==> config.mk <==
export PLATFORM = ihp-sg13g2
export DESIGN_NAME = multi_digit_display_driver_flat
export DESIGN_NICKNAME = d
export VERILOG_FILES = /design/src/rtl/multi_digit_display_driver_if.sv /design/src/rtl/multi_digit_display_driver.sv /design/src/flat_wrapper.sv
export SDC_FILE = /design/constraint.sdc
export NUM_CORES = 1
export LEC_CHECK = 0
export BUFFER_PORTS_ARGS = -buffer_cell sg13g2_buf_2
export CORE_MARGIN = 25
export CORE_UTILIZATION = 52
export CTS_CLUSTER_DIAMETER = 150
export CTS_CLUSTER_SIZE = 6
export DETAILED_ROUTE_END_ITERATION = 8
export GPL_ROUTABILITY_DRIVEN = 0
export PLACE_DENSITY = 0.77
export SETUP_SLACK_MARGIN = 0.4
export SLEW_MARGIN = 10
export SYNTH_ARGS = -nofsm -noshare
export SYNTH_HDL_FRONTEND = slang
export SYNTH_SLANG_ARGS = --single-unit
==> constraint.sdc <==
create_clock -name i_clock -period 1.4 [get_ports i_clock]
set_input_delay 0.07 -clock i_clock [delete_from_list [all_inputs] [get_ports i_clock]]
set_output_delay 0.07 -clock i_clock [all_outputs]
set_load 0.05 [all_outputs]
==> src/rtl/multi_digit_display_driver_if.sv <==
// multi_digit_display_driver_if: load bus and display pins of the scanned seven-segment driver
interface multi_digit_display_driver_if #(
    parameter int NUM_DIGITS = 4
);
    logic                      load;
    logic [4*NUM_DIGITS-1:0]   digit_values;
    logic [NUM_DIGITS-1:0]     blank_mask;
    logic [NUM_DIGITS-1:0]     dp_mask;
    logic [NUM_DIGITS-1:0]     anode_signals;
    logic [6:0]                display_out;
    logic                      dp_out;
    logic                      frame_done;

    modport master (
        output load, digit_values, blank_mask, dp_mask,
        input  anode_signals, display_out, dp_out, frame_done
    );

    modport slave (
        input  load, digit_values, blank_mask, dp_mask,
        output anode_signals, display_out, dp_out, frame_done
    );
endinterface

==> src/rtl/multi_digit_display_driver.sv <==
// multi_digit_display_driver: tear-free time-multiplexed N-digit common-anode 7-segment driver
// Optional leading-zero suppression is enabled by defining LEADING_ZERO_BLANK_EN.
module multi_digit_display_driver #(
    parameter int NUM_DIGITS   = 4,
    parameter int DWELL_CYCLES = 32768,
    parameter int GUARD_CYCLES = 256,
    parameter int CNT_W        = 16
) (
    input  logic                          i_clock,
    input  logic                          i_reset_n,
    multi_digit_display_driver_if.slave   bus
);
    localparam int                IDX_W      = $clog2(NUM_DIGITS);
    localparam logic [CNT_W-1:0]  LAST_DWELL = CNT_W'(DWELL_CYCLES - 1);
    localparam logic [CNT_W-1:0]  PRE_LAST   = CNT_W'(DWELL_CYCLES - 2);
    localparam logic [CNT_W-1:0]  GUARD      = CNT_W'(GUARD_CYCLES);
    localparam logic [CNT_W-1:0]  CNT_ONE    = CNT_W'(1);
    localparam logic [IDX_W-1:0]  LAST_IDX   = IDX_W'(NUM_DIGITS - 1);
    localparam logic [IDX_W-1:0]  IDX_ONE    = IDX_W'(1);

    logic [CNT_W-1:0]          r_dwell_cnt;
    logic [IDX_W-1:0]          r_digit_idx;
    logic [4*NUM_DIGITS-1:0]   r_sh_val;
    logic [NUM_DIGITS-1:0]     r_sh_blank;
    logic [NUM_DIGITS-1:0]     r_sh_dp;
    logic                      r_pending;
    logic [4*NUM_DIGITS-1:0]   r_act_val;
    logic [NUM_DIGITS-1:0]     r_act_blank;
    logic [NUM_DIGITS-1:0]     r_act_dp;
    logic [NUM_DIGITS-1:0]     r_anode;
    logic [6:0]                r_display;
    logic                      r_dp;
    logic                      r_frame_done;

    logic                      w_dwell_wrap;
    logic                      w_commit;
    logic                      w_commit_en;
    logic [4*NUM_DIGITS-1:0]   w_cm_val;
    logic [NUM_DIGITS-1:0]     w_cm_blank;
    logic [NUM_DIGITS-1:0]     w_cm_dp;
    logic [NUM_DIGITS-1:0]     w_sup_mask;
    logic [3:0]                w_nibble;
    logic [6:0]                w_seg;
    logic                      w_guard;
    logic                      w_blank_cur;
    logic                      w_sup_cur;
    logic                      w_dp_cur;
    logic                      w_lit;
    logic [NUM_DIGITS-1:0]     w_anode_on;

    assign w_dwell_wrap = (r_dwell_cnt == LAST_DWELL);
    assign w_commit     = w_dwell_wrap && (r_digit_idx == '0);
    assign w_commit_en  = w_commit && (bus.load || r_pending);
    assign w_cm_val     = bus.load ? bus.digit_values : r_sh_val;
    assign w_cm_blank   = bus.load ? bus.blank_mask   : r_sh_blank;
    assign w_cm_dp      = bus.load ? bus.dp_mask      : r_sh_dp;

    // dwell counter and leftmost-first digit scan
    always_ff @(posedge i_clock) begin
        if (!i_reset_n) begin
            r_dwell_cnt <= '0;
            r_digit_idx <= LAST_IDX;
        end else begin
            r_dwell_cnt <= w_dwell_wrap ? '0 : r_dwell_cnt + CNT_ONE;
            if (w_dwell_wrap)
                r_digit_idx <= (r_digit_idx == '0) ? LAST_IDX : r_digit_idx - IDX_ONE;
        end
    end

    // shadow capture on load; active set only changes at the frame boundary
    always_ff @(posedge i_clock) begin
        if (!i_reset_n) begin
            r_sh_val    <= '0;
            r_sh_blank  <= '0;
            r_sh_dp     <= '0;
            r_pending   <= 1'b0;
            r_act_val   <= '0;
            r_act_blank <= '0;
            r_act_dp    <= '0;
        end else begin
            if (bus.load) begin
                r_sh_val   <= bus.digit_values;
                r_sh_blank <= bus.blank_mask;
                r_sh_dp    <= bus.dp_mask;
            end
            r_pending <= w_commit ? 1'b0 : (bus.load | r_pending);
            if (w_commit_en) begin
                r_act_val   <= w_cm_val;
                r_act_blank <= w_cm_blank;
                r_act_dp    <= w_cm_dp;
            end
        end
    end

`ifdef LEADING_ZERO_BLANK_EN
    logic [NUM_DIGITS-1:0] r_act_sup;

    function automatic logic [NUM_DIGITS-1:0] lz_mask(input logic [4*NUM_DIGITS-1:0] v);
        logic seen;
        seen    = 1'b0;
        lz_mask = '0;
        for (int i = NUM_DIGITS - 1; i >= 1; i--) begin
            if (!seen && v[4*i +: 4] == 4'h0)
                lz_mask[i] = 1'b1;
            else
                seen = 1'b1;
        end
    endfunction

    // suppression mask is frozen with the committed values
    always_ff @(posedge i_clock) begin
        if (!i_reset_n)
            r_act_sup <= '0;
        else if (w_commit_en)
            r_act_sup <= lz_mask(w_cm_val);
    end

    assign w_sup_mask = r_act_sup;
`else
    assign w_sup_mask = '0;
`endif

    assign w_nibble    = r_act_val[{r_digit_idx, 2'b00} +: 4];
    assign w_guard     = (r_dwell_cnt < GUARD);
    assign w_blank_cur = r_act_blank[r_digit_idx];
    assign w_sup_cur   = w_sup_mask[r_digit_idx];
    assign w_dp_cur    = r_act_dp[r_digit_idx];
    assign w_lit       = !w_guard && !w_blank_cur && (!w_sup_cur || w_dp_cur);
    assign w_anode_on  = ~(NUM_DIGITS'(1) << r_digit_idx);

    // active-low hex decode, segment order {a,b,c,d,e,f,g}
    always_comb begin
        w_seg = 7'h7F;
        case (w_nibble)
            4'h0: w_seg = 7'b0000001;
            4'h1: w_seg = 7'b1001111;
            4'h2: w_seg = 7'b0010010;
            4'h3: w_seg = 7'b0000110;
            4'h4: w_seg = 7'b1001100;
            4'h5: w_seg = 7'b0100100;
            4'h6: w_seg = 7'b0100000;
            4'h7: w_seg = 7'b0001111;
            4'h8: w_seg = 7'b0000000;
            4'h9: w_seg = 7'b0000100;
            4'hA: w_seg = 7'b0001000;
            4'hB: w_seg = 7'b1100000;
            4'hC: w_seg = 7'b0110001;
            4'hD: w_seg = 7'b1000010;
            4'hE: w_seg = 7'b0110000;
            default: w_seg = 7'b0111000;
        endcase
    end

    // registered pins; frame_done is timed to be high during the commit cycle itself
    always_ff @(posedge i_clock) begin
        if (!i_reset_n) begin
            r_anode      <= '1;
            r_display    <= 7'h7F;
            r_dp         <= 1'b1;
            r_frame_done <= 1'b0;
        end else begin
            r_anode      <= w_lit ? w_anode_on : '1;
            r_display    <= (w_blank_cur || w_sup_cur) ? 7'h7F : w_seg;
            r_dp         <= w_lit ? ~w_dp_cur : 1'b1;
            r_frame_done <= (r_digit_idx == '0) && (r_dwell_cnt == PRE_LAST);
        end
    end

    assign bus.anode_signals = r_anode;
    assign bus.display_out   = r_display;
    assign bus.dp_out        = r_dp;
    assign bus.frame_done    = r_frame_done;
endmodule
==> src/flat_wrapper.sv <==
// flat-port wrapper written by rule: the top's interface ports become plain ports
module multi_digit_display_driver_flat 
#(
    parameter int NUM_DIGITS   = 4,
    parameter int DWELL_CYCLES = 32768,
    parameter int GUARD_CYCLES = 256,
    parameter int CNT_W        = 16
)
  (i_clock, i_reset_n, bus_load, bus_digit_values, bus_blank_mask, bus_dp_mask, bus_anode_signals, bus_display_out, bus_dp_out, bus_frame_done);
  multi_digit_display_driver_if #(.NUM_DIGITS(NUM_DIGITS)) bus_i ();
  input  logic i_clock;
  input  logic i_reset_n;
  input wire logic [$bits(bus_i.load)-1:0] bus_load;
  input wire logic [$bits(bus_i.digit_values)-1:0] bus_digit_values;
  input wire logic [$bits(bus_i.blank_mask)-1:0] bus_blank_mask;
  input wire logic [$bits(bus_i.dp_mask)-1:0] bus_dp_mask;
  output wire logic [$bits(bus_i.anode_signals)-1:0] bus_anode_signals;
  output wire logic [$bits(bus_i.display_out)-1:0] bus_display_out;
  output wire logic [$bits(bus_i.dp_out)-1:0] bus_dp_out;
  output wire logic [$bits(bus_i.frame_done)-1:0] bus_frame_done;
  assign bus_i.load = bus_load;
  assign bus_i.digit_values = bus_digit_values;
  assign bus_i.blank_mask = bus_blank_mask;
  assign bus_i.dp_mask = bus_dp_mask;
  assign bus_anode_signals = bus_i.anode_signals;
  assign bus_display_out = bus_i.display_out;
  assign bus_dp_out = bus_i.dp_out;
  assign bus_frame_done = bus_i.frame_done;
  multi_digit_display_driver #(.NUM_DIGITS(NUM_DIGITS), .DWELL_CYCLES(DWELL_CYCLES), .GUARD_CYCLES(GUARD_CYCLES), .CNT_W(CNT_W)) u_core (.i_clock(i_clock), .i_reset_n(i_reset_n), .bus(bus_i));
endmodule
==> results of run 1 <==
[cell usage in the layout (no fill, tap or decap), types with 2 or more instances in the layout]
cell           instances
a21oi_1                3
a21oi_2                8
a22oi_1                2
and2_1                54
and2_2                 2
buf_1                 54
buf_16                 3
buf_2                 52
buf_4                  2
buf_8                 25
dfrbpq_1              67
dfrbpq_2              13
dlygate4sd3_1          2
inv_1                  4
mux2_1                24
mux2_2                24
mux4_1                 6
nand2_1                9
nand2_2                5
nand2b_1               3
nand2b_2               2
nand3_1                4
nand3b_1               4
nand4_1                3
nor2_1                 6
nor2_2                12
nor2b_1                2
nor2b_2                2
nor3_2                 3
nor4_1                 2
nor4_2                 3
o21ai_1                7
tiehi                 80
xnor2_1                9
xor2_1                 8
[worst max-delay path: cells and delay by family (launching register included)]
| family | cells | cell delay, ns |
|---|---|---|
| and+or+nand+nor | 4 | 0.57 |
| buffers and inverters | 2 | 0.20 |
| DFF | 1 | 0.19 |
| muxes | 1 | 0.17 |
[routing by layer]
metal / part of all wire [%] / vias up
Metal3: 40 / 75
Metal4: 3.7 / 2
Metal5: 0.060 / -
Metal2: 56 / 1169
Metal1: - / 1445
[area by class of cell]
type                       count  area [um^2]
sequential                    80         3943
fill                         527         3368
multi-input combinational    212         2843
timing repair buffer         106         1150
tie                           80        580.6
clock buffer                  32        500.8
inverter                       5        32.66
[worst max path at each step]
stage / endpoint / depth (start not counted)
after CTS: u_core.r_act_val[2] / 7
final: u_core.r_act_blank[3] / 7
after global placement: u_core.r_act_dp[3] / 7
after detailed placement: u_core.r_act_blank[3] / 7
after floorplan: u_core.r_act_blank[0] / 6
after global routing: u_core.r_act_blank[3] / 7
[cell families (layout without fill, tap and decap cells)]
group / after synthesis / count (layout) / synth area share (%)
other: 1 / 80 / 0.1072
XOR/XNOR: 17 / 17 / 3.643
AND/OR/NAND/NOR: 120 / 120 / 15.94
buffers and inverters: 21 / 143 / 2.625
flip-flops: 80 / 80 / 57.86
multiplexers: 54 / 54 / 16.88
AO/OA/AOI/OAI: 21 / 21 / 2.946
[cell usage after synthesis (all sizes together)]
master	n
mux2	48
dfrbpq	80
nand2b	5
nand3b	4
nor3	4
tiehi	1
a21oi	11
inv	5
and2	56
mux4	6
nor4	5
a22oi	2
xor2	8
nand4	3
a221oi	1
buf	16
nor2b	4
nand3	4
or3	2
and3	1
o21ai	7
xnor2	9
nor2	18
nand2	14
[through the flow]
stage | cells | setup WS, ns | power, mW | utilization, % | cell area, um^2
after floorplan | 393 | 0.01229 | 3.292 | - | 7410
after global placement | 450 | 0.1001 | 3.352 | 63.35 | 7867
after detailed placement | 450 | 0.08358 | 3.359 | 63.35 | 7867
after CTS | 502 | 0.1599 | 4.965 | 70.31 | 8731
after global routing | 515 | 0.04830 | 5.100 | 72.88 | 9050
final | 515 | 0.1515 | 4.947 | 72.88 | 9050
[registers in the layout, summed over array words and instances (netlist names)]
| register | cells |
|---|---|
| u_core.r_act_val | 16 |
| u_core.r_dwell_cnt | 16 |
| u_core.r_sh_val | 16 |
| u_core.bus.display_out | 7 |
| u_core.bus.anode_signals | 4 |
| u_core.r_act_blank | 4 |
| u_core.r_act_dp | 4 |
| u_core.r_sh_blank | 4 |
| u_core.r_sh_dp | 4 |
| u_core.r_digit_idx | 2 |
| u_core.bus.dp_out | 1 |
| u_core.bus.frame_done | 1 |
| u_core.r_pending | 1 |
[where the power goes]
part	switching (mW)	internal (mW)
registers	0.0115	3.11
clock network	0.614	0.981
logic	0.117	0.109
total	0.742	4.20
[repair_timing]
| item | in CTS | in global routing |
|---|---|---|
| hold buffers | 2 | 0 |
| setup endpoints to repair | 48 | 53 |
| setup buffers | 18 | 13 |
| endpoints found under the hold margin | 3 | 0 |
| pin swaps | 10 | 12 |
| resized for setup | 27 | 45 |
==> metrics.csv, run 1 <==
metric,value,unit
share of layout cells above drive strength 1,30.68,%
die area,26940,um^2
net count reported at finish,529,
Hold Crit Depth,3,
GRT Metal4 Usage,0.1875,%
H-tree depth,4,
crit start category,flip-flop,
clock root buffer,buf_4,
CTS Buf Count,17,
CTS tree,done,
Metal2 Routed Length,6.635,mm
critical path endpoint category,flip-flop,
first-pass iteration count of the detailed router,4,
clock sink count,80,
drt total wl,11.76,mm
Peak VDD IR,5339,uV
static leakage,277.7,nW
fmax,801.0,MHz
Reg2Reg Depth,7,
Post-Syn Area per Cell,21.57,um^2
drt drc,0,
Ys Warns,1,
crit-path max FO,8,
"Data arrival, critical path",1.47,ns
initial antenna violation count,0,
CP startpoint,u_core.r_dwell_cnt[11],
failing checks,fanout limit,
first-pass GRT wire length,18.03,mm
Initial Utilization,54.54,%
site row count,29,
min-delay src,bus_digit_values[11],
HP Class,input pin to flip-flop,
share of the synthesized area in the top cell type,57.86,%
CP cell instances,nand4_1 > or3_2 > nor3_2 > buf_8 > buf_16 > mux2_2 > and2_1,
# diodes,0,
PwrDens,546.6,nW/um^2
"Reg clk slew, reported paths",0.03,ns
Layout area overhead,33.62,%
# Taps,0,
grt Metal3 use,9.090,%
Setup Crit Path Kind,flip-flop to flip-flop,
Synth cell types,29,
hpwl dp,8.173,mm
dominant cells by area after synthesis,"dfrbpq_1, and2_1, mux2_2",
max incr delay on CP,0.23,ns
fin. max-slew vios,0,
WHS,0.02453,ns
drt wl/cell,22.83,um
unrepaired setup endpoints after global routing,yes,
Core ar.,12420,um^2
DR WL Metal4,437,um
final antenna-violating net count,0,
routed vias,2691,
final setup fails,0,
number of global-route vias before repair,2821,
Tmin final,1.248,ns
initial DRC count,194,
Worst-Skew Late Latency,0.33,ns
GRT busiest layer,Metal2,
max-fanout violation count,1,
setup TNS,0,ns
GR Util Metal2,15.87,%
vias per std cell,5.225,
mapped cell area,6773,um^2
Slew @ Worst Pin,0.2055,ns
maximum number of pins on one net before global-route repair,17,
MaxCap Viol Count,0,
Synth area leader,dfrbpq_1,
Global Route Usage Sum,6.086,%
Max Root-Sink Buffers,2,
Mapped Cells,314,
Final Hold Fails,0,
Routed Metal3 length,4.675,mm
r2r startpoint,u_core.r_dwell_cnt[11],
Final Cycle Share,89.18,%
"flops & latches, synth",80,
Worst path slowest cell,or3_2,
Worst Hold End,u_core.r_sh_val[11],
I/O Buffers,39,
R2R Setup Slk,0.15,ns
GRT Residual Overflow,0,
Worst Skew,0.004035,ns
die width,164.1,um
reg2reg end,u_core.r_act_blank[3],
Required @ worst endpoint,1.62,ns
register area share after synthesis,57.86,%
die height,164.1,um
status,"finished, violations left",
I/O pins,40,
Slew HR,91.81,%
Note: power is estimated with default switching activity, not from simulation.
==> run 2, diff against run 1 <==
CELL_PAD_IN_SITES_DETAIL_PLACEMENT = 1   (was unset)
CELL_PAD_IN_SITES_GLOBAL_PLACEMENT = 1   (was unset)
CORE_UTILIZATION = 44   (was 52)
PLACE_DENSITY = unset   (was 0.77)
PLACE_DENSITY_LB_ADDON = 0.1   (was unset)
==> run 2 against run 1 <==
The run still ends with fanout limit unresolved. Flip-flop and latch count stayed put. Via count up 0.11%. Hold slack got worse by 0.0035 ns. Non-clock buffer count increased by 17. Utilization shrank 11 points. Design area increased by 1.3%. Fmax decreased by 8.6%. Clock-buffer cell count did not move. Worst setup slack lost 0.12 ns. Power is essentially flat. Clock power about the same. Critical endpoint is now u_core.r_act_val[3]. Largest power group unchanged. Highest routed layer is now Metal4.
==> metrics.csv, run 2 (synthesized netlist as in run 1, its figures left out) <==
metric,value,unit,change
Setup Crit Path Kind,flip-flop to flip-flop,,unchanged
vias per std cell,5.064,,was 5.225
Core ar.,14920,um^2,was 12420 um^2
Worst-Skew Late Latency,0.33,ns,about the same
grt Metal3 use,8.539,%,was 9.090%
fmax,732.3,MHz,was 801.0 MHz
P_sw,0.7504,mW,was 0.7421 mW
Filler cells,937,,was 527
Net Sw Frac,15.16,%,was 15.00%
Max Root-Sink Buffers,2,,unchanged
combinational share of power,4.5,%,was 4.6%
drt wl/cell,24.02,um,was 22.83 um
clock sink count,80,,unchanged
Tmin final,1.365,ns,was 1.248 ns
final antenna-violating net count,0,,unchanged
fin. max-slew vios,0,,unchanged
Worst path slowest cell,or3_2,,unchanged
first-pass iteration count of the detailed router,4,,unchanged
static leakage,367.6,nW,was 277.7 nW
first-pass GRT wire length,19.42,mm,was 18.03 mm
site row count,32,,was 29
net count reported at finish,546,,was 529
H-tree depth,4,,unchanged
HP Class,input pin to flip-flop,,unchanged
initial antenna violation count,0,,unchanged
final setup margin,0.03451,ns,was 0.1515 ns
# Taps,0,,unchanged
"Data arrival, critical path",1.58,ns,was 1.47 ns
GRT busiest layer,Metal2,,unchanged
Slew HR,89.41,%,was 91.81%
CTS Buf Count,17,,unchanged
hpwl dp,8.679,mm,was 8.173 mm
routed vias,2694,,was 2691
Final Hold Fails,0,,unchanged
pre-CTS WS,-0.01653,ns,was 0.08358 ns
"commonest non-fill, non-tap cell in the layout",tiehi,,unchanged
PwrDens,539.8,nW/um^2,was 546.6 nW/um^2
max-fanout violation count,1,,unchanged
final non-filler cell total,532,,was 515
Worst Skew,0.005731,ns,was 0.004035 ns
Layout area overhead,35.41,%,was 33.62%
maximum number of pins on one net before global-route repair,17,,unchanged
Internal,4.200,mW,was 4.205 mW
unrepaired setup endpoints after global routing,yes,,unchanged
Peak VDD IR,6898,uV,was 5339 uV
I/O Buffers,39,,unchanged
WHS,0.02102,ns,was 0.02453 ns
drt drc,0,,unchanged
clock root buffer,buf_4,,unchanged
die height,174.1,um,was 164.1 um
GRT Residual Overflow,0,,unchanged
GR Util Metal2,14.62,%,was 15.87%
MaxCap Viol Count,0,,unchanged
final core utilization,61.47,%,was 72.88%
placed cell count,453,,was 450
sequential power share,63.1,%,was 63.2%
Initial Utilization,45.39,%,was 54.54%
crit-path max FO,7,,was 8
crit start category,flip-flop,,unchanged
share of layout cells above drive strength 1,28.57,%,was 30.68%
failing checks,fanout limit,,unchanged
GRT Metal4 Usage,0,%,was 0.1875%
final setup fails,0,,unchanged
# diodes,0,,unchanged
die area,30300,um^2,was 26940 um^2
Regs by FF count,"u_core.r_act_val (16), u_core.r_dwell_cnt (16), u_core.r_sh_val (16)",,unchanged
CP cell instances,nand4_1 > or3_2 > nor3_2 > buf_8 > buf_1 > mux2_1 > and2_1,,was nand4_1 > or3_2 > nor3_2 > buf_8 > buf_16 > mux2_2 > and2_1
die width,174.1,um,was 164.1 um
most frequent cells in the layout,"tiehi, dfrbpq_1, buf_1",,"was tiehi, dfrbpq_1, and2_1, buf_1, buf_2"
drt total wl,12.78,mm,was 11.76 mm
number of global-route vias before repair,2917,,was 2821
CTS tree,done,,unchanged
"Reg clk slew, reported paths",0.03,ns,about the same
Final Cycle Share,97.54,%,was 89.18%
initial DRC count,98,,was 194
clock group share of total power,32.4,%,was 32.2%
Required @ worst endpoint,1.62,ns,about the same
I/O pins,40,,unchanged
Global Route Usage Sum,5.621,%,was 6.086%
critical path endpoint category,flip-flop,,unchanged
Slew @ Worst Pin,0.2655,ns,was 0.2055 ns
status,"finished, violations left",,unchanged
max incr delay on CP,0.24,ns,was 0.23 ns
run 2: cell types whose count changed in the layout (fill, tap and decap cells not counted), sizes merged:
cell         before  now
buf             136  154
dlygate4sd3       2    1
run 2: layout make-up:
cell class              count  area [um^2]  area share, %
multi-input cells         212         2789          30.41
flip-flops and latches     80         3941          42.97
clock buffers              32        500.8          5.460
inverters                   5        30.84         0.3363
repair buffers            123         1330          14.50
tie cells                  80        580.6          6.330
run 2: what timing repair did:
item / 4_1_cts / 5_1_grt
pin swaps: 12 / 15
gates resized for setup: 25 / 31
hold endpoints to repair: 6 / 0
hold buffers: 1 / 0
setup buffers: 28 / 18
setup endpoints to repair: 51 / 53
run 2: power by group through the flow:
stage / Combinational, mW / Sequential (mW) / Clock, mW
floorplan: 0.123 / 3.17 / 0
global placement: 0.203 / 3.15 / 0
detailed placement: 0.205 / 3.16 / 0
CTS: 0.215 / 3.12 / 1.64
global route: 0.247 / 3.13 / 1.75
finish: 0.221 / 3.13 / 1.60
run 2: critical path, delay by kind of cell, from the launching register on:
kind,cells,cell delay (ns)
simple gates,4,0.65
mux,1,0.17
buf+inv,2,0.22
flops,1,0.20
run 2: layer usage:
layer,wire length (um),vias up
Metal5,0,-
Metal3,5149,30
Metal1,-,1484
Metal2,7451,1180
Metal4,179,0
run 2: final timing paths:
check	start	slack, ns	cells past startpoint	to
setup / recovery	u_core.r_dwell_cnt[9]	0.03	7	u_core.r_act_val[3]
hold / removal	bus_dp_mask[3]	0.02	3	u_core.r_sh_dp[3]
setup reg to reg	u_core.r_dwell_cnt[9]	0.03	7	u_core.r_act_val[3]
hold reg to reg	u_core.r_dwell_cnt[15]	0.33	1	u_core.r_dwell_cnt[15]
run 2: stage by stage:
step / cell area, um^2 / power [mW] / setup TNS [ns]
2_1_floorplan: 7410 / 3.292 / 0
3_3_place_gp: 7904 / 3.357 / 0
3_5_place_dp: 7904 / 3.362 / -0.02001
4_1_cts: 8847 / 4.983 / 0
5_1_grt: 9172 / 5.119 / -0.03821
6_report: 9172 / 4.951 / 0
==> run 3, diff against run 2 <==
ABC_AREA = 1   (was unset)
CORE_UTILIZATION = 42   (was 44)
SLEW_MARGIN = unset   (was 10)
==> run 3 against run 2 <==
Area after synthesis is 3.6% higher. Critical endpoint is now u_core.r_dwell_cnt[15]. Clock skew barely moved. Fmax increased by 3.2%. First-iteration DRC count up 63%. Largest cell class unchanged. Sequential power hardly changed. Power grew 1.5%. The flow still finishes with violations (fanout limit). Final cell count is 30% higher. Hold slack worse by 0.012 ns.
==> metrics.csv, run 3 <==
metric,value,unit,change
# diodes,0,,unchanged
register area,3935,um^2,was 3941 um^2
"Data arrival, critical path",1.54,ns,was 1.58 ns
drt total wl,15.62,mm,was 12.78 mm
Post-Syn Area per Cell,15.62,um^2,was 21.57 um^2
PwrDens,508.7,nW/um^2,was 539.8 nW/um^2
die area,32120,um^2,was 30300 um^2
Reg2Reg Depth,10,,was 7
most frequent cells in the layout,"tiehi, buf_1, dfrbpq_1",,"was tiehi, dfrbpq_1, buf_1"
Max Root-Sink Buffers,2,,unchanged
Filler cells,1069,,was 937
fin. max-slew vios,0,,unchanged
Final Hold Fails,0,,unchanged
setup TNS,0,ns,unchanged
initial DRC count,160,,was 98
Worst Setup EP,u_core.r_dwell_cnt[15],,was u_core.r_act_val[3]
failing checks,fanout limit,,unchanged
CP startpoint,u_core.r_dwell_cnt[6],,was u_core.r_dwell_cnt[9]
Layout area overhead,40.82,%,was 35.41%
drt wl/cell,22.67,um,was 24.02 um
dominant cells by area after synthesis,"dfrbpq_1, nand2_1, nand2b_1",,"was dfrbpq_1, and2_1, mux2_2"
Placed Area,8049,um^2,was 7904 um^2
Worst-Skew Late Latency,0.34,ns,was 0.33 ns
Required @ worst endpoint,1.61,ns,was 1.62 ns
Slew @ Worst Pin,0.2354,ns,was 0.2655 ns
Worst Skew,0.005624,ns,was 0.005731 ns
static leakage,378.8,nW,was 367.6 nW
multi-input logic area,2990,um^2,was 2789 um^2
Setup Crit Path Kind,flip-flop to flip-flop,,unchanged
register area share after synthesis,55.87,%,was 57.86%
clock sink count,80,,unchanged
ys flop type,dfrbpq_1,,unchanged
r2r startpoint,u_core.r_dwell_cnt[6],,was u_core.r_dwell_cnt[9]
final non-filler cell total,689,,was 532
Regs by FF count,"u_core.r_act_val (16), u_core.r_dwell_cnt (16), u_core.r_sh_val (16)",,unchanged
GRT Residual Overflow,0,,unchanged
top-count cell post-synth,nand2_1,,was dfrbpq_1
site row count,33,,was 32
status,"finished, violations left",,unchanged
H-tree depth,4,,unchanged
drt drc,0,,unchanged
"flops & latches, synth",80,,unchanged
Initial Utilization,43.71,%,was 45.39%
Tmin final,1.323,ns,was 1.365 ns
reg2reg end,u_core.r_dwell_cnt[15],,was u_core.r_act_val[3]
share of the synthesized area in the top cell type,55.87,%,was 57.86%
"Reg clk slew, reported paths",0.04,ns,was 0.03 ns
R2R Setup Slk,0.08,ns,was 0.03 ns
I/O pins,40,,unchanged
CTS tree,done,,unchanged
placed cell count,582,,was 453
unrepaired setup endpoints after global routing,yes,,unchanged
mapped cell area,7014,um^2,was 6773 um^2
initial antenna violation count,0,,unchanged
net count reported at finish,703,,was 546
CTS Buf Count,17,,unchanged
clock root buffer,buf_4,,unchanged
first-pass GRT wire length,24.29,mm,was 19.42 mm
number of global-route vias before repair,3869,,was 2917
# Taps,0,,unchanged
final antenna-violating net count,0,,unchanged
vias per std cell,5.149,,was 5.064
Ys Warns,1,,unchanged
Global Route Usage Sum,6.636,%,was 5.621%
crit-path max FO,6,,was 7
maximum number of pins on one net before global-route repair,17,,unchanged
critical path endpoint category,flip-flop,,unchanged
commonest cells in the netlist,"nand2_1, dfrbpq_1, nor2_1",,"was dfrbpq_1, and2_1, mux2_1, mux2_2, nor2_1"
final setup fails,0,,unchanged
I/O Buffers,39,,unchanged
Peak VDD IR,6663,uV,was 6898 uV
Mapped Cells,449,,was 314
routed vias,3548,,was 2694
"commonest non-fill, non-tap cell in the layout",tiehi,,unchanged
HP Class,input pin to flip-flop,,unchanged
die height,179.2,um,was 174.1 um
Final Cycle Share,94.53,%,was 97.54%
Core ar.,16050,um^2,was 14920 um^2
crit start category,flip-flop,,unchanged
max-fanout violation count,1,,unchanged
Final Cell Area,9878,um^2,was 9172 um^2
MaxCap Viol Count,0,,unchanged
hpwl dp,10.15,mm,was 8.679 mm
Synth cell types,26,,was 29
die width,179.2,um,was 174.1 um
first-pass iteration count of the detailed router,4,,unchanged
Slew HR,90.61,%,was 89.41%
fmax,755.6,MHz,was 732.3 MHz
share of layout cells above drive strength 1,24.53,%,was 28.57%
Synth area leader,dfrbpq_1,,unchanged
[run 3: cell types whose count changed after synthesis, sizes merged, moves of 14 or more]
| cell | change |
|---|---|
| mux2 | -48 |
| inv | +23 |
| and2 | -55 |
| o21ai | +23 |
| nor2 | +38 |
| nor3 | +14 |
| nand2 | +69 |
| nand4 | +23 |
| nand2b | +41 |
| nor2b | +21 |
[run 3: cells by family (layout without fill, tap and decap cells)]
logic type / Yosys count / after routing / synth area share [%]
other cells: 1 / 80 / 0.1035
simple gates: 276 / 276 / 33.37
flops: 80 / 80 / 55.87
buf+inv: 52 / 213 / 5.277
compound gates: 40 / 40 / 5.379
[run 3: through the flow]
| step | util (%) | power, mW | setup slack (ns) | hold slack, ns |
|---|---|---|---|---|
| 4_1_cts | 59.38 | 5.049 | 0.1549 | 0.001992 |
| 3_5_place_dp | 50.16 | 3.364 | 0.03927 | 0.2736 |
| 6_report | 61.56 | 5.025 | 0.07663 | 0.009040 |
| 2_1_floorplan | - | 3.292 | 0.2206 | 0.2511 |
| 5_1_grt | 61.56 | 5.201 | -0.07549 | 0.005631 |
| 3_3_place_gp | 50.16 | 3.359 | 0.07275 | 0.2611 |
[run 3: report_power, final]
group	switching (mW)	total (mW)	internal, mW
Clock	0.652	1.63	0.983
Combinational	0.149	0.261	0.112
Sequential	0.0122	3.13	3.12
[run 3: worst min-delay path by stage]
stage                           from                     to  slack (ns)  cells after the start
6_report              bus_dp_mask[3]      u_core.r_sh_dp[3]       0.009                      4
3_5_place_dp   u_core.r_dwell_cnt[0]  u_core.r_dwell_cnt[0]        0.27                      1
5_1_grt               bus_dp_mask[3]      u_core.r_sh_dp[3]       0.006                      4
3_3_place_gp   u_core.r_dwell_cnt[0]  u_core.r_dwell_cnt[0]        0.26                      1
4_1_cts          bus_digit_values[1]     u_core.r_sh_val[1]       0.002                      4
2_1_floorplan      bus_blank_mask[0]   u_core.r_sh_blank[0]        0.25                      3
[run 3: area by class of cell]
cell class	instances	area share (%)
sequential	80	39.84
multi-input combinational	316	30.27
timing repair buffer	153	17.08
tie	80	5.878
clock buffer	32	5.070
inverter	28	1.855
[run 3: repair_timing]
item	4_1_cts	5_1_grt
endpoints found under the hold margin	18	1
setup buffers	41	15
setup endpoints to repair	55	56
pin swaps	21	31
gates resized for setup	76	41
hold buffers	18	1
[run 3: critical path, stage by stage (launching register included)]
cell and delay (ns):
dfrbpq_1 0.20, nand2_2 0.07, inv_1 0.04, nand3_1 0.14
nor3_2 0.19, buf_2 0.13, buf_8 0.08, buf_8 0.07
inv_4 0.02, o21ai_1 0.16, nor2_1 0.09
[run 3: routing by layer]
metal   routed length (um)  part of all wire (%)  track usage [%]  vias up
Metal1                   -                     -                -     1920
Metal3                6317                    40            10.25       45
Metal4                 310                   2.0          0.09926        0
Metal5                   0                     0                0        -
Metal2                8992                    58            16.96     1583
